File: src/rtl/mc_control_v2_pkg.sv
// Shared constants for the multicycle controller: state codes, opcodes,
// ALU operation and ALU operand-B select encodings.
package mc_pkg;

  localparam logic [3:0] S_FETCH  = 4'd0;
  localparam logic [3:0] S_DECODE = 4'd1;
  localparam logic [3:0] S_LD_MEM = 4'd2;
  localparam logic [3:0] S_LD_WB  = 4'd3;
  localparam logic [3:0] S_ST_MEM = 4'd4;
  localparam logic [3:0] S_ALU_EX = 4'd5;
  localparam logic [3:0] S_ORI_EX = 4'd6;
  localparam logic [3:0] S_SH_EX  = 4'd7;
  localparam logic [3:0] S_WB     = 4'd8;
  localparam logic [3:0] S_BRANCH = 4'd9;
  localparam logic [3:0] S_STOP   = 4'd10;

  localparam logic [3:0] OP_LOAD  = 4'b0000;
  localparam logic [3:0] OP_STOP  = 4'b0001;
  localparam logic [3:0] OP_STORE = 4'b0010;
  localparam logic [3:0] OP_ADD   = 4'b0100;
  localparam logic [3:0] OP_BZ    = 4'b0101;
  localparam logic [3:0] OP_SUB   = 4'b0110;
  localparam logic [3:0] OP_NAND  = 4'b1000;
  localparam logic [3:0] OP_BNZ   = 4'b1001;
  localparam logic [3:0] OP_NOP   = 4'b1010;
  localparam logic [3:0] OP_BPZ   = 4'b1101;

  // ori and shift only decode the low three bits; bit 3 is part of the immediate
  localparam logic [2:0] ORI_MATCH   = 3'b111;
  localparam logic [2:0] SHIFT_MATCH = 3'b011;

  localparam logic [2:0] ALU_OP_ADD   = 3'd0;
  localparam logic [2:0] ALU_OP_SUB   = 3'd1;
  localparam logic [2:0] ALU_OP_OR    = 3'd2;
  localparam logic [2:0] ALU_OP_NAND  = 3'd3;
  localparam logic [2:0] ALU_OP_SHIFT = 3'd4;

  localparam logic [2:0] ALU2_R2  = 3'd0;
  localparam logic [2:0] ALU2_ONE = 3'd1;
  localparam logic [2:0] ALU2_SE4 = 3'd2;
  localparam logic [2:0] ALU2_ZE5 = 3'd3;
  localparam logic [2:0] ALU2_ZE3 = 3'd4;

  function automatic logic is_ori(input logic [3:0] op);
    return op[2:0] == ORI_MATCH;
  endfunction

  function automatic logic is_shift(input logic [3:0] op);
    return op[2:0] == SHIFT_MATCH;
  endfunction

endpackage

File: src/rtl/mc_control_v2_if.sv
// Memory handshake between the controller (master) and the memory (slave).
// Request (mem_read or mem_write, with addr_sel) is held steady until the memory
// answers mem_ready=1; the access completes on the rising edge where both are high.
interface mc_control_v2_if;
  logic mem_ready;
  logic mem_read;
  logic mem_write;
  logic addr_sel;

  modport master (output mem_read, output mem_write, output addr_sel, input mem_ready);
  modport slave  (input mem_read, input mem_write, input addr_sel, output mem_ready);
endinterface

File: src/rtl/mc_control_v2_sat_counter.sv
// Up-counter that sticks at all-ones instead of wrapping.
module sat_counter #(
  parameter int W = 16
) (
  input  logic         clock,
  input  logic         reset,
  input  logic         inc,
  output logic [W-1:0] q
);
  localparam logic [W-1:0] MAX = '1;

  always_ff @(posedge clock or posedge reset) begin
    if (reset) q <= '0;
    else if (inc && q != MAX) q <= q + W'(1);
  end
endmodule

File: src/rtl/mc_control_v2.sv
// Multicycle datapath controller: decodes IR[3:0], sequences enables/selects,
// waits on mem_ready for every memory access, and keeps saturating perf counters.
module mc_control_v2
  import mc_pkg::*;
#(
  parameter int         CNT_W       = 16,
  parameter logic [3:0] RESET_STATE = 4'd0
) (
  input  logic             clock,
  input  logic             reset,
  input  logic [3:0]       instr,
  input  logic             N,
  input  logic             Z,
  mc_control_v2_if.master  mem,
  output logic             pc_write,
  output logic             ir_load,
  output logic             r1_sel,
  output logic             mdr_load,
  output logic             r1r2_load,
  output logic             alu1_sel,
  output logic [2:0]       alu2_sel,
  output logic [2:0]       alu_op,
  output logic             alu_out_write,
  output logic             flag_write,
  output logic             rf_write,
  output logic             reg_in,
  output logic [3:0]       state,
  output logic             halted,
  output logic [CNT_W-1:0] cycle_count,
  output logic [CNT_W-1:0] instr_count
);
  logic [3:0] state_q, nxt;
  logic       addr_sel_c, mem_read_c, mem_write_c;
  logic       ready;
  logic       taken;

  // Memory completion is masked under reset so reset shows a clean FETCH decode
  assign ready = mem.mem_ready && !reset;
  assign taken = (instr == OP_BZ  &&  Z) ||
                 (instr == OP_BNZ && !Z) ||
                 (instr == OP_BPZ && !N);

  always_ff @(posedge clock or posedge reset) begin
    if (reset) state_q <= RESET_STATE;
    else       state_q <= nxt;
  end

  always_comb begin
    nxt           = state_q;
    pc_write      = 1'b0;
    addr_sel_c    = 1'b0;
    mem_read_c    = 1'b0;
    mem_write_c   = 1'b0;
    ir_load       = 1'b0;
    r1_sel        = 1'b0;
    mdr_load      = 1'b0;
    r1r2_load     = 1'b0;
    alu1_sel      = 1'b0;
    alu2_sel      = ALU2_R2;
    alu_op        = ALU_OP_ADD;
    alu_out_write = 1'b0;
    flag_write    = 1'b0;
    rf_write      = 1'b0;
    reg_in        = 1'b0;
    case (state_q)
      S_FETCH: begin
        addr_sel_c = 1'b1;
        mem_read_c = 1'b1;
        if (ready) begin
          ir_load  = 1'b1;
          pc_write = 1'b1;
          alu2_sel = ALU2_ONE;
          nxt      = S_DECODE;
        end
      end
      S_DECODE: begin
        r1r2_load = 1'b1;
        r1_sel    = is_ori(instr);
        if (instr == OP_LOAD)                                    nxt = S_LD_MEM;
        else if (instr == OP_STORE)                              nxt = S_ST_MEM;
        else if (instr == OP_ADD || instr == OP_SUB || instr == OP_NAND) nxt = S_ALU_EX;
        else if (is_ori(instr))                                  nxt = S_ORI_EX;
        else if (is_shift(instr))                                nxt = S_SH_EX;
        else if (instr == OP_BZ || instr == OP_BNZ || instr == OP_BPZ)   nxt = S_BRANCH;
        else if (instr == OP_STOP)                               nxt = S_STOP;
        else if (instr == OP_NOP)                                nxt = S_FETCH;
        else                                                     nxt = S_FETCH;
      end
      S_LD_MEM: begin
        mem_read_c = 1'b1;
        if (ready) begin
          mdr_load = 1'b1;
          nxt      = S_LD_WB;
        end
      end
      S_LD_WB: begin
        reg_in   = 1'b1;
        rf_write = 1'b1;
        nxt      = S_FETCH;
      end
      S_ST_MEM: begin
        mem_write_c = 1'b1;
        if (ready) nxt = S_FETCH;
      end
      S_ALU_EX: begin
        alu1_sel      = 1'b1;
        alu2_sel      = ALU2_R2;
        alu_op        = (instr == OP_SUB)  ? ALU_OP_SUB  :
                        (instr == OP_NAND) ? ALU_OP_NAND : ALU_OP_ADD;
        alu_out_write = 1'b1;
        flag_write    = 1'b1;
        nxt           = S_WB;
      end
      S_ORI_EX: begin
        alu1_sel      = 1'b1;
        alu2_sel      = ALU2_ZE5;
        alu_op        = ALU_OP_OR;
        alu_out_write = 1'b1;
        flag_write    = 1'b1;
        nxt           = S_WB;
      end
      S_SH_EX: begin
        alu1_sel      = 1'b1;
        alu2_sel      = ALU2_ZE3;
        alu_op        = ALU_OP_SHIFT;
        alu_out_write = 1'b1;
        flag_write    = 1'b1;
        nxt           = S_WB;
      end
      S_WB: begin
        rf_write = 1'b1;
        r1_sel   = is_ori(instr);
        nxt      = S_FETCH;
      end
      S_BRANCH: begin
        alu2_sel = ALU2_SE4;
        pc_write = taken;
        nxt      = S_FETCH;
      end
      S_STOP:  nxt = S_STOP;
      default: nxt = S_FETCH;
    endcase
  end

  assign mem.addr_sel  = addr_sel_c;
  assign mem.mem_read  = mem_read_c;
  assign mem.mem_write = mem_write_c;
  assign state         = state_q;
  assign halted        = (state_q == S_STOP);

  sat_counter #(.W(CNT_W)) u_cycle_cnt (
    .clock (clock),
    .reset (reset),
    .inc   (state_q != S_STOP),
    .q     (cycle_count)
  );

  sat_counter #(.W(CNT_W)) u_instr_cnt (
    .clock (clock),
    .reset (reset),
    .inc   (state_q == S_DECODE),
    .q     (instr_count)
  );
endmodule
File: src/flat_wrapper.sv
// flat-port wrapper written by rule: the top's interface ports become plain ports
module mc_control_v2_flat import mc_pkg::*;
#(
  parameter int         CNT_W       = 16,
  parameter logic [3:0] RESET_STATE = 4'd0
)
  (clock, reset, instr, N, Z, pc_write, ir_load, r1_sel, mdr_load, r1r2_load, alu1_sel, alu2_sel, alu_op, alu_out_write, flag_write, rf_write, reg_in, state, halted, cycle_count, instr_count, mem_mem_read, mem_mem_write, mem_addr_sel, mem_mem_ready);
  mc_control_v2_if mem_i ();
  input  logic clock;
  input  logic reset;
  input  logic [3:0] instr;
  input  logic N;
  input  logic Z;
  output logic pc_write;
  output logic ir_load;
  output logic r1_sel;
  output logic mdr_load;
  output logic r1r2_load;
  output logic alu1_sel;
  output logic [2:0] alu2_sel;
  output logic [2:0] alu_op;
  output logic alu_out_write;
  output logic flag_write;
  output logic rf_write;
  output logic reg_in;
  output logic [3:0] state;
  output logic halted;
  output logic [CNT_W-1:0] cycle_count;
  output logic [CNT_W-1:0] instr_count;
  output wire logic [$bits(mem_i.mem_read)-1:0] mem_mem_read;
  output wire logic [$bits(mem_i.mem_write)-1:0] mem_mem_write;
  output wire logic [$bits(mem_i.addr_sel)-1:0] mem_addr_sel;
  input wire logic [$bits(mem_i.mem_ready)-1:0] mem_mem_ready;
  assign mem_mem_read = mem_i.mem_read;
  assign mem_mem_write = mem_i.mem_write;
  assign mem_addr_sel = mem_i.addr_sel;
  assign mem_i.mem_ready = mem_mem_ready;
  mc_control_v2 #(.CNT_W(CNT_W), .RESET_STATE(RESET_STATE)) u_core (.clock(clock), .reset(reset), .instr(instr), .N(N), .Z(Z), .mem(mem_i), .pc_write(pc_write), .ir_load(ir_load), .r1_sel(r1_sel), .mdr_load(mdr_load), .r1r2_load(r1r2_load), .alu1_sel(alu1_sel), .alu2_sel(alu2_sel), .alu_op(alu_op), .alu_out_write(alu_out_write), .flag_write(flag_write), .rf_write(rf_write), .reg_in(reg_in), .state(state), .halted(halted), .cycle_count(cycle_count), .instr_count(instr_count));
endmodule
File: config.mk
export PLATFORM = asap7
export DESIGN_NAME = mc_control_v2_flat
export DESIGN_NICKNAME = d
export VERILOG_FILES = /design/src/rtl/mc_control_v2_pkg.sv /design/src/rtl/mc_control_v2_if.sv /design/src/rtl/mc_control_v2_sat_counter.sv /design/src/rtl/mc_control_v2.sv /design/src/flat_wrapper.sv
export SDC_FILE = /design/constraint.sdc
export NUM_CORES = 1
export LEC_CHECK = 0
export BUFFER_PORTS_ARGS = -buffer_cell BUFx2_ASAP7_75t_R
export CAP_MARGIN = 20
export CORE_UTILIZATION = 59
export CORNER = BC
export CTS_BUF_LIST = BUFx4_ASAP7_75t_R
export DETAILED_ROUTE_END_ITERATION = 7
export HOLD_SLACK_MARGIN = 15.0
export PLACE_DENSITY = 0.85
export SYNTH_ARGS = -nofsm -noshare
export SYNTH_HDL_FRONTEND = slang
export SYNTH_SLANG_ARGS = --single-unit
File: constraint.sdc
# times in ps, capacitances in fF
create_clock -name clock -period 460 [get_ports clock]
set_clock_uncertainty 20 [all_clocks]
set_input_delay 23 -clock clock [delete_from_list [all_inputs] [get_ports clock]]
set_output_delay 23 -clock clock [all_outputs]
set_load 10 [all_outputs]
=== Yosys cells after proc, flatten, opt, wreduce, memory -nomap -nowiden ===
Cells that the tools add are included.

* Word-level logic and storage cells: 81
* Register bits: 36
* Output and inout port bits: 56
* Bits of input ports: 9

* Equal/unequal tests: 26
* Add/sub/neg operators: 2
* Mux-type cells: 28
* Reduce and logical (&&, ||, !) cells: 22

{| class="wikitable"
|+ Operators with widths
! operator !! count
|-
| 4-bit two-way mux || 10
|-
| 16-bit by 1-bit adder with 16-bit output, second input constant || 2
|-
| 16-bit != test, second input constant || 2
|-
| 4-bit by 3-bit equality test with 1-bit output, second input constant || 7
|-
| 4-bit equality test, second input constant || 6
|-
| 4-bit case mux with 6 select lines || 1
|-
| 4-bit by 2-bit equality test with 1-bit output, second input constant || 3
|-
| 1-bit two-way mux || 12
|-
| 3-bit case mux with 4 select lines || 1
|-
| 3-bit case mux with 3 select lines || 1
|-
| 4-bit by 1-bit equality test with 1-bit output, second input constant || 2
|-
| 4-bit zero test || 2
|-
| 1-bit logical AND || 6
|-
| 1-bit logical OR || 6
|-
| 2-bit by 1-bit != test with 1-bit output, second input constant || 3
|-
| 2-bit OR reduction || 3
|-
| 4-bit != test, second input constant || 1
|-
| 3-bit by 2-bit equality test with 1-bit output, second input constant || 1
|-
| 3-bit equality test, second input constant || 1
|-
| 1-bit zero test || 3
|-
| 3-bit two-way mux || 1
|-
| 3-bit AND reduction || 1
|-
| 3-bit OR reduction || 1
|-
| 2-bit two-way mux || 1
|-
| 1-bit case mux with 2 select lines || 1
|}

=== Logic depth before layout (Yosys ltp) ===
Gate-level depths: netlist of the first run.

* Depth after elaboration: 10
* Gate-level depth with buffers: 8
* Gate-level depth less buffers: 5

=== Hierarchy ===
From an unflattened synthesis of the first run, not the netlist that was laid out.

* Cells, all modules: 258
* Area, all modules: 34.715 um^2

{| class="wikitable"
|+ Modules (own cells, without submodules)
! module !! area each (um^2) !! sequential area each (um^2) !! instances !! cells an instance
|-
| sat_counter || 13.297 || 6.065 || 2 || 91
|-
| mc_control_v2 || 8.121 || 1.516 || 1 || 76
|}

=== Worst setup path before layout of the first run ===
Ideal clock, no wire load.

* Kind: register to output
* Start: register u_core.state_q[3] (netlist: u_core.state[3])
* End: output alu2_sel[0]
* Required time: 417.0 ps
* Setup slack: 185.4 ps
* Cell stages (with the launch flop): 6
* Path buffers: 1
* Arrival: 231.6 ps
* Cell sequence: DFFASRHQNx1 > BUFx2 > AND3x1 > AND2x2 > AND2x2 > AO21x1

* Longest elaborated chain between the ends: 2
* Elaborated cells between the ends (all ways): 5
* Classes of those cells: eq/ne: 3; mux: 1; reduce/logical: 1

{| class="wikitable"
|+ RTL lines
! what !! line !! source
|-
| from (decl) || mc_control_v2.sv:32 || <nowiki>logic [3:0] state_q, nxt;</nowiki>
|-
| from (signal assigned) || mc_control_v2.sv:45 || <nowiki>else state_q <= nxt;</nowiki>
|-
| 4-bit equality test (tied with other cells) || mc_control_v2.sv:65 || <nowiki>case (state_q)</nowiki>
|-
| 3-bit case mux with 4 select lines (*) || mc_control_v2.sv:65 ||
|-
| to (decl) || flat_wrapper.sv:20 || <nowiki>output logic [2:0] alu2_sel;</nowiki>
|}

Every way passes the cells marked *; elsewhere a longest branch is shown, timed or not.

=== Worst setup path after layout of the first run ===
* Start: register u_core.u_instr_cnt.q[1]
* End: register u_core.u_instr_cnt.q[7]

* Longest elaborated chain between the ends: 2
* Elaborated cells between the ends (all ways): 3
* Classes of those cells: add/sub: 1; eq/ne: 1; reduce/logical: 1

{| class="wikitable"
|+ RTL lines
! what !! line !! source
|-
| from (decl) || mc_control_v2_sat_counter.sv:8 || <nowiki>output logic [W-1:0] q</nowiki>
|-
| from (signal assigned) || mc_control_v2_sat_counter.sv:14 || <nowiki>else if (inc && q != MAX) q <= q + W'(1);</nowiki>
|-
| branches (longest 2 deep; another with 16-bit by 1-bit adder with 16-bit output) || - ||
|}

Several ways; the timed one is not identified.
A chain may end at the register's enable or synchronous reset.

==> results of run 1 <==
[final timing paths]
path	slack, ps	endpoint	startpoint
setup / recovery	177	u_core.u_instr_cnt.q[7]$_DFFE_PP0P_	u_core.u_instr_cnt.q[1]$_DFFE_PP0P_
max in group asynchronous	375	u_core.u_cycle_cnt.q[2]$_DFFE_PP0P_	reset
setup reg to reg	177	u_core.u_instr_cnt.q[7]$_DFFE_PP0P_	u_core.u_instr_cnt.q[1]$_DFFE_PP0P_
hold / removal	19	u_core.state[0]$_DFFE_PP0P_	instr[1]
hold reg to reg	21	u_core.u_instr_cnt.q[15]$_DFFE_PP0P_	u_core.u_instr_cnt.q[15]$_DFFE_PP0P_
min in group asynchronous	21	u_core.u_cycle_cnt.q[10]$_DFFE_PP0P_	reset
[power groups by stage]
stage | logic, W | registers, W | clock network [W]
final | 0.000359 | 0.000171 | 0.0000728
after detailed placement | 0.000354 | 0.000173 | 0
after CTS | 0.000360 | 0.000171 | 0.0000737
after global routing | 0.000369 | 0.000174 | 0.0000772
after global placement | 0.000352 | 0.000172 | 0
after floorplan | 0.000319 | 0.000154 | 0
[cells in the final DEF, fill, tap and decap left out, types with 3 or more instances in the layout]
master       count
OR4x2            5
XNOR2x2         15
XNOR2x1          8
OR2x2            3
OR5x1            6
AND2x2          11
BUFx4            6
DFFASRHQNx1     36
NOR2x1           8
INVx3            3
BUFx2           76
INVx1           43
OAI21x1          7
AO21x1           8
NAND2x1          5
TIEHIx1         36
AND4x1           5
OA21x2           3
AOI21x1          4
AND3x1          11
OR3x2            3
OR4x1            9
OR3x1           13
[metal layers]
metal	wire, um	GRT usage (%)	vias up
M1	-	-	908
M2	194	18.2	1263
M3	295	16.7	160
M5	32	3.72	0
M6	0	0	0
M4	57	3.05	51
M7	0	0	-
[stage by stage]
step	total power, W	cells	util, %	instance area [um2]
after global routing	0.000620	387	78.0	39.9
after CTS	0.000604	387	78.0	39.9
after global placement	0.000524	367	74.8	38.3
after detailed placement	0.000527	367	74.8	38.3
final	0.000603	387	78.0	39.9
after floorplan	0.000473	262	-	33.1
[area by class of cell]
type / instances / area share (%)
tap: 52 / 3.80
sequential: 36 / 34.2
inverter: 45 / 5.08
clock inverter: 2 / 0.329
clock buffer: 6 / 1.53
multi-input combinational: 133 / 37.0
timing repair buffer: 77 / 14.1
tie: 36 / 3.94
[sequential cells by signal (all words and copies together), names as in the netlist]
signal	count
u_core.u_cycle_cnt.q	16
u_core.state	4
u_core.u_instr_cnt.q	16
[Yosys cell counts, drive strengths merged, types with 4 or more instances]
| library cell | instances | share of area (%) |
|---|---|---|
| AND2 | 11 | 3.0 |
| AO21 | 8 | 2.2 |
| NOR2 | 8 | 2.2 |
| AOI21 | 4 | 1.5 |
| OR4 | 14 | 4.8 |
| OR3 | 16 | 4.6 |
| NAND2 | 5 | 1.4 |
| BUF | 12 | 3.4 |
| INV | 45 | 6.4 |
| OAI21 | 7 | 2.6 |
| OR5 | 6 | 2.2 |
| AND4 | 5 | 1.6 |
| DFFASRHQN | 36 | 43 |
| AND3 | 11 | 3.0 |
| XNOR2 | 23 | 12 |
[worst min-delay path: stages]
cell and delay, ps:
BUFx2 10, BUFx2 15, NAND2x1 6, AND4x1 13, AO21x1 13, BUFx2 12
[cells by family after synthesis]
group	share of synthesized area [%]
AOI/OAI and AO/OA	9.56
xor gates and xnor gates	12.6
buffers and inverters	9.83
DFF	43.2
other	0.139
and+or+nand+nor	24.7
[timing repair]
item                                    in CTS  in global routing
setup buffers                                0                  0
hold endpoints to repair                    40                  0
hold buffers                                12                  0
endpoints found under the setup margin       0                  0
==> run_results.csv, run 1 <==
group,metric,value,unit
cells_and_area,drive_gt1_share,38.8,%
critical_path,arrival,292,ps
synth,ys_seq_area_share,43.2,%
critical_path,critical_path_class,"reg2reg",
global_route,grt_pass1_wl,979,um
die,core_area,51.2,um2
critical_path,cpMaxStageDelayCell,"DFFASRHQNx1",
sta,setup_tns,0,ps
sta,period_share,61.5,%
global_route,globalRouteOverflowTotal,0,
critical_path,r2r_cells,5,
synth,ys.flop_type,"DFFASRHQNx1",
critical_path,worstPathRequired,469,ps
drt,wirelength,579,um
drt,drt_pass1_iterations,4,
place,dpl_worst_slack,183,ps
sta,tightestPinTransition,85.5,ps
sta,max-slew-margin-rel,73.3,%
drt,drc,0,
die,initial_utilization,61.7,%
pwr,p_switching,0.000320,W
pwr,internal_power,0.000283,W
pwr,pwr-share-comb,59.5,%
job,cap_violations,0,
die,fp.dieH,9.32,um
place,gp_congestion,0.532,
sta,setup_ws,177,ps
pwr,p_leak,20.4,nW
clocking,cts_buffer_depth,2,
clocking,htree_levels,2,
die,rows,26,
synth,yosysWarnings,1,
critical_path,worstPathCellList,"OR4x2 -> OR5x1 -> OAI21x1 -> OR5x1 -> XNOR2x2",
cells_and_area,nets,343,
outcome,status,"complete, no violations",
critical_path,cpMostUsedCell,"OR5x1",
cells_and_area,seq_area,13.6,um2
pwr,peakVddDrop,0.00337,V
clocking,cts_root_buf,"BUFx4",
clocking,numCtsBuffers,5,
cells_and_area,syn_to_final_growth,26.4,%
cells_and_area,n_antenna_cell,0,
clocking,cts_tree,"done",
drt,wire_per_inst,1.50,um
synth,syn_avg_cell_area,0.139,um2
critical_path,critPathMaxFanout,14,
synth,syn_area,31.6,um2
critical_path,cpPeakStageDelay,55,ps
drt,final_antenna_net_count,0,
global_route,grtUsageTotal,8.46,%
sta,rsz0062_at_grt,"no",
sta,min_period,283,ps
die,io_pins,65,
place,place_hpwl,440,um
die,dieWidth,9.32,um
sta,fmax,3530,MHz
drt,vias,2382,
pwr,power_frac_seq,28.4,%
critical_path,crit_cells,5,
synth,syn_inst,227,
sta,setup_viol,0,
place,io_buffers,64,
global_route,grt_pass1_vias,2263,
critical_path,crit_path_start_kind,"flip-flop",
synth,synth-async-reset-ratio,100,%
critical_path,end_kind,"flip-flop",
critical_path,path_buf_inv,0,
drt,drt-vias-per-instance,6.16,
hold_path,hp-class,"in2reg",
drt,drt_iter0_markers,56,
die,dieArea,86.8,um2
clocking,cts.clk_slew.worst_paths,16,ps
clocking,cts_sinks,36,
global_route,grt_max_degree,38,
critical_path,crit_family,"simple AND/OR/NAND/NOR gates",
sta,holdWs,18.6,ps
pwr,pwr-share-clk,12.1,%
synth,ys_ff_latch,36,
pwr,p_sw_share,53.1,%
pwr,power_density,15100,nW/um2
clocking,clkLatencyLatePin,41,ps
synth,synthDistinctLibCells,29,
hold_path,holdPathStages,6,
clocking,cts-resized-gates,0,
sta,finalHoldViolCount,0,
sta,drv_slew,0,
cells_and_area,fill_cells,294,
cells_and_area,multiInputGateArea,14.8,um2
(Power assumes the default switching activity.)
==> run 2, diff against run 1 <==
- CORE_UTILIZATION: 59 -> 50
- PLACE_DENSITY: 0.85 -> 0.77
- clock period: 460 -> 230 ps (I/O delays scaled with it)
==> run 2 against run 1 <==
Against the previous run: non-clock buffer count is 37 higher; sequential power up 71%; first-iteration DRC count decreased by 36%; critical path depth increased by 1; wire length grew 6.6%; sequential share of layout area is 2.9 points lower; critical path type is now reg2out; critical endpoint is now alu2_sel[0]; largest cell class unchanged; largest power group unchanged; highest routed layer unchanged.
==> run_results.csv, run 2 (synthesis gave the netlist of run 1 again) <==
group,metric,value,unit
critical_path,crit_family,"simple AND/OR/NAND/NOR gates",
critical_path,arrival,196,ps
drt,drc,0,
critical_path,critical_path_class,"reg2out",
die,core_area,61.7,um2
drt,wirelength,617,um
cells_and_area,finalNonFillerCells,430,
global_route,grt_pass1_wl,999,um
clocking,htree_levels,2,
pwr,p_leak,24.7,nW
global_route,grt_pass1_vias,2413,
place,io_buffers,64,
critical_path,r2r_start,"u_core.u_instr_cnt.q[2]$_DFFE_PP0P_",
drt,drt_iter0_markers,36,
clocking,cts_sinks,36,
sta,tightestPinTransition,83.1,ps
job,cap_violations,0,
die,rows,29,
cells_and_area,drive_gt1_share,46.0,%
critical_path,reg2reg_slack,4,ps
die,dieWidth,9.95,um
clocking,cts.clk_slew.worst_paths,16,ps
drt,drt_pass1_iterations,3,
critical_path,worstPathCellList,"BUFx3 -> AND3x2 -> AND2x4 -> AND2x2 -> AO21x2 -> BUFx6f",
global_route,grtUsageTotal,7.68,%
place,dpl_worst_slack,6.51,ps
clocking,cts_buffer_depth,2,
sta,fmax,4400,MHz
drt,final_antenna_net_count,0,
sta,setup_ws,2.94,ps
place,place_hpwl,479,um
cells_and_area,nets,380,
cells_and_area,mostFrequentLayoutCell,"BUFx2",
clocking,numCtsBuffers,5,
cells_and_area,most-common-layout-cells,"BUFx2 (78), INVx1 (41), DFFASRHQNx1 (36), TIEHIx1 (36), BUFx3 (32)",
sta,period_share,98.7,%
sta,max-slew-margin-rel,74.0,%
clocking,cts_tree,"done",
clocking,cts_root_buf,"BUFx4",
critical_path,critPathMaxFanout,5,
hold_path,hp-class,"in2async",
critical_path,cpPeakStageDelay,50,ps
die,initial_utilization,51.2,%
critical_path,worstPathRequired,199,ps
global_route,grt_max_degree,37,
sta,min_period,227,ps
sta,setup_viol,0,
clocking,clkLatencyLatePin,41,ps
critical_path,end_kind,"output port",
cells_and_area,n_antenna_cell,0,
drt,wire_per_inst,1.43,um
critical_path,path_buf_inv,2,
pwr,power_density,30300,nW/um2
sta,drv_slew,0,
cells_and_area,syn_to_final_growth,38.1,%
critical_path,r2r-end,"u_core.u_instr_cnt.q[14]$_DFFE_PP0P_",
cells_and_area,design_area,43.6,um2
drt,vias,2518,
die,dieArea,98.9,um2
place,gp_congestion,0.549,
sta,rsz0062_at_grt,"yes",
drt,dr_wl_m3,296,um
pwr,peakVddDrop,0.00627,V
drt,wl_m2,228,um
die,fp.dieH,9.95,um
place,numPlacedInstances,398,
critical_path,crit_path_start_kind,"flip-flop",
outcome,status,"complete, no violations",
critical_path,r2r_cells,6,
drt,drt-vias-per-instance,5.86,
place,dpl-instance-area,40.8,um2
global_route,globalRouteOverflowTotal,0,
sta,finalHoldViolCount,0,
critical_path,cpMaxStageDelayCell,"DFFASRHQNx1",
drt,wl_m4,60,um
die,io_pins,65,
-- run 2: changes by cell type in the layout (fill, tap and decap cells not counted), moves of 2 or more --
| cell | previous run | this run |
|---|---|---|
| BUFx6f | 0 | 3 |
| INVx4 | 0 | 2 |
| INVx2 | 1 | 3 |
| INVx1 | 43 | 41 |
| BUFx3 | 1 | 32 |
| BUFx2 | 76 | 78 |
-- run 2: worst min-delay path: cells and delay by family --
kind | cells | cell delay, ps
buffers and inverters | 6 | 91
-- run 2: worst max path at each step --
stage	startpoint	end	slack, ps	cells past startpoint
after floorplan	u_core.u_instr_cnt.q[1]$_DFFE_PP0P_	u_core.u_instr_cnt.q[4]$_DFFE_PP0P_	-6	7
after global placement	u_core.u_instr_cnt.q[2]$_DFFE_PP0P_	u_core.u_instr_cnt.q[13]$_DFFE_PP0P_	10	5
after detailed placement	u_core.u_instr_cnt.q[2]$_DFFE_PP0P_	u_core.u_instr_cnt.q[13]$_DFFE_PP0P_	7	5
after CTS	u_core.state[0]$_DFFE_PP0P_	alu2_sel[0]	1	6
after global routing	u_core.state[0]$_DFFE_PP0P_	alu2_sel[0]	-1	6
final	u_core.state[0]$_DFFE_PP0P_	alu2_sel[0]	3	6
-- run 2: report_power, final --
part / internal (W) / switching, W / total (W)
combinational: 0.000344 / 0.000547 / 0.000891
sequential: 0.000252 / 0.0000404 / 0.000293
clock: 0.0000572 / 0.0000803 / 0.000137
-- run 2: stage by stage --
stage	setup TNS [ps]	power (W)	utilization [%]	hold slack (ps)
2_1_floorplan	-39.8	0.000963	-	7.54
3_3_place_gp	0	0.00114	66.1	20.4
3_5_place_dp	0	0.00114	66.1	20.7
4_1_cts	0	0.00131	70.1	17.8
5_1_grt	-1.27	0.00136	70.7	17.0
6_report	0	0.00132	70.7	15.2
-- run 2: what timing repair did --
item | 4_1_cts | 5_1_grt
hold endpoints to repair | 40 | 0
hold buffers | 19 | 0
setup buffers | 3 | 2
resized for setup | 5 | 6
setup endpoints to repair | 8 | 6
-- run 2: layout make-up --
cell class / count / area, um2
fillers: 339 / 18.1
multi-input cells: 133 / 14.9
flip-flops and latches: 36 / 13.6
repair buffers: 114 / 9.04
inverters: 45 / 2.10
well taps: 58 / 1.69
tie cells: 36 / 1.57
clock buffers: 5 / 0.510
clock inverters: 3 / 0.190
-- run 2: layer usage --
layer / vias to the layer above / GRT usage (%) / part of all wire, %
M1: 981 / - / -
M2: 1346 / 16.6 / 37
M3: 148 / 15.3 / 48
M4: 43 / 3.06 / 9.7
M5: 0 / 2.67 / 5.0
M6: 0 / 0 / 0
M7: - / 0 / 0
==> run 3, diff against run 2 <==
- ABC_AREA: not set -> 1
- CORE_UTILIZATION: 50 -> 52
==> run 3 against run 2 <==
Against the previous run: non-clock buffer count shrank 7; clock power grew 7%; register-to-register slack gained 2 ps; largest cell class unchanged; largest power group unchanged; highest routed layer unchanged.
==> run_results.csv, run 3 <==
group,metric,value,unit
outcome,status,"complete, no violations",
drt,drc,0,
sta,fmax,4400,MHz
die,fp.dieH,10.7,um
pwr,p_leak,29.1,nW
place,gp_congestion,0.554,
die,rows,31,
die,core_area,72.3,um2
clocking,cts_tree,"done",
sta,rsz0062_at_grt,"yes",
drt,drt_pass1_iterations,2,
die,io_pins,65,
sta,drv_slew,0,
place,dpl-instance-area,47.9,um2
critical_path,cpPeakStageDelay,50,ps
clocking,numCtsBuffers,5,
clocking,clkLatencyLatePin,41,ps
sta,max-slew-margin-rel,77.8,%
die,initial_utilization,54.5,%
clocking,cts_root_buf,"BUFx4",
synth,synthDistinctLibCells,26,
cells_and_area,nets,460,
synth,ys_ff_latch,36,
sta,tightestPinTransition,71.1,ps
critical_path,worstPathCellList,"INVx3 -> NOR2x2 -> BUFx4f -> OA211x2 -> AO21x1 -> BUFx6f",
critical_path,reg2reg_slack,6,ps
synth,ys.flop_type,"DFFASRHQNx1",
clocking,htree_levels,2,
job,cap_violations,0,
synth,synth_commonest_cells,"INVx1 (49), NOR2x1 (49), NAND2x1 (44)",
cells_and_area,n_antenna_cell,0,
pwr,power_density,27300,nW/um2
die,dieWidth,10.7,um
global_route,grtUsageTotal,8.32,%
synth,syn_inst,310,
die,dieArea,115,um2
drt,wirelength,747,um
clocking,cts.clk_slew.worst_paths,16,ps
synth,synth-async-reset-ratio,100,%
critical_path,endpoint,"pc_write",
sta,min_period,227,ps
drt,drt-vias-per-instance,5.70,
synth,synthTopCellsByArea,"DFFASRHQNx1 (35%), NOR2x1 (11%), NAND2x1 (9.8%)",
critical_path,cpMaxStageDelayCell,"DFFASRHQNx1",
drt,vias,2928,
critical_path,r2r-end,"u_core.u_cycle_cnt.q[0]$_DFFE_PP0P_",
sta,finalHoldViolCount,0,
critical_path,r2r_start,"u_core.u_cycle_cnt.q[0]$_DFFE_PP0P_",
global_route,grt_max_degree,22,
critical_path,crit_cells,6,
critical_path,arrival,196,ps
critical_path,startpoint,"u_core.state[1]$_DFFE_PP0P_",
cells_and_area,design_area,51.1,um2
sta,holdWs,19.1,ps
synth,syn_area,39.4,um2
drt,wire_per_inst,1.45,um
global_route,grt_pass1_vias,2819,
critical_path,r2r_cells,6,
critical_path,critPathMaxFanout,5,
pwr,peakVddDrop,0.00717,V
cells_and_area,drive_gt1_share,38.3,%
drt,drt_iter0_markers,44,
critical_path,worstPathRequired,199,ps
clocking,cts_buffer_depth,2,
critical_path,crit_family,"flip-flops",
cells_and_area,most-common-layout-cells,"BUFx2 (83), NOR2x1 (49), INVx1 (48)",
drt,final_antenna_net_count,0,
synth,yosysWarnings,1,
hold_path,hp-class,"in2reg",
critical_path,end_kind,"output port",
clocking,cts_sinks,36,
sta,period_share,98.7,%
synth,ys_seq_area_share,34.6,%
place,place_hpwl,587,um
place,io_buffers,64,
global_route,grt_pass1_wl,1240,um
critical_path,critical_path_class,"reg2out",
synth,synth.largest_area_cell,"DFFASRHQNx1",
sta,setup_viol,0,
cells_and_area,syn_to_final_growth,29.7,%
global_route,globalRouteOverflowTotal,0,
critical_path,path_buf_inv,3,
cells_and_area,final_util,70.7,%
critical_path,crit_path_start_kind,"flip-flop",
synth,yosysTopAreaCellShare,34.6,%
cells_and_area,mostFrequentLayoutCell,"BUFx2",
synth,syn_avg_cell_area,0.127,um2
pwr,power,0.00139,W
-- run 3: worst min path at each step --
stage / from / end / slack, ps / cells past startpoint
2_1_floorplan: instr[0] / u_core.state[3]$_DFFE_PP0P_ / 0.06 / 2
3_3_place_gp: instr[0] / u_core.state[3]$_DFFE_PP0P_ / 17 / 3
3_5_place_dp: instr[0] / u_core.state[3]$_DFFE_PP0P_ / 18 / 3
4_1_cts: instr[2] / u_core.state[0]$_DFFE_PP0P_ / 17 / 7
5_1_grt: instr[2] / u_core.state[0]$_DFFE_PP0P_ / 21 / 7
6_report: instr[2] / u_core.state[0]$_DFFE_PP0P_ / 19 / 7
-- run 3: metrics by stage --
stage / worst slack [ps] / setup TNS, ps / instances
detailed placement: 9.12 / 0 / 477
global route: -0.959 / -2.75 / 514
finish: 2.92 / 0 / 514
global placement: 12.5 / 0 / 477
floorplan: 3.59 / 0 / 345
CTS: 0.431 / 0 / 512
-- run 3: metal layers --
metal  global-route usage (%)  up-vias  routed length, um
M7                          0        -                  0
M6                          0        0                  0
M5                       1.99        0                 23
M4                       3.03       44                 68
M3                       17.9      136                384
M2                       17.3     1558                271
M1                          -     1190                  -
-- run 3: cell families after synthesis --
family | after synthesis | share of synthesized area, %
other | 1 | 0.111
flip-flops | 36 | 34.6
XOR/XNOR | 16 | 6.51
AO/OA/AOI/OAI | 52 | 14.4
AND/OR/NAND/NOR | 144 | 36.0
buffers and inverters | 61 | 8.40
-- run 3: power breakdown --
group | internal [W] | leakage [nW] | switching, W
Sequential | 0.000247 | 3.82 | 0.0000544
Combinational | 0.000317 | 24.8 | 0.000630
Clock | 0.0000660 | 0.538 | 0.0000796
Total | 0.000630 | 29.1 | 0.000764
-- run 3: layout make-up --
| cell class | instances | area, um2 |
|---|---|---|
| clock buffers | 6 | 0.612 |
| fillers | 421 | 21.2 |
| clock inverters | 2 | 0.131 |
| flip-flops and latches | 36 | 13.6 |
| repair buffers | 107 | 8.47 |
| inverters | 53 | 2.42 |
| multi-input cells | 212 | 22.5 |
| well taps | 62 | 1.81 |
| tie cells | 36 | 1.57 |
-- run 3: repair_timing --
item / CTS / global route
setup endpoints to repair: 3 / 7
hold endpoints to repair: 40 / 0
pin swaps: 0 / 2
hold buffers: 24 / 0
resized for setup: 3 / 10
setup buffers: 3 / 2
-- run 3: tightest hold or removal path, stage by stage --
cell	delay (ps)
BUFx2	10
BUFx2	13
INVx1	12
AO21x1	20
OAI21x1	9
NAND2x1	5
BUFx2	12
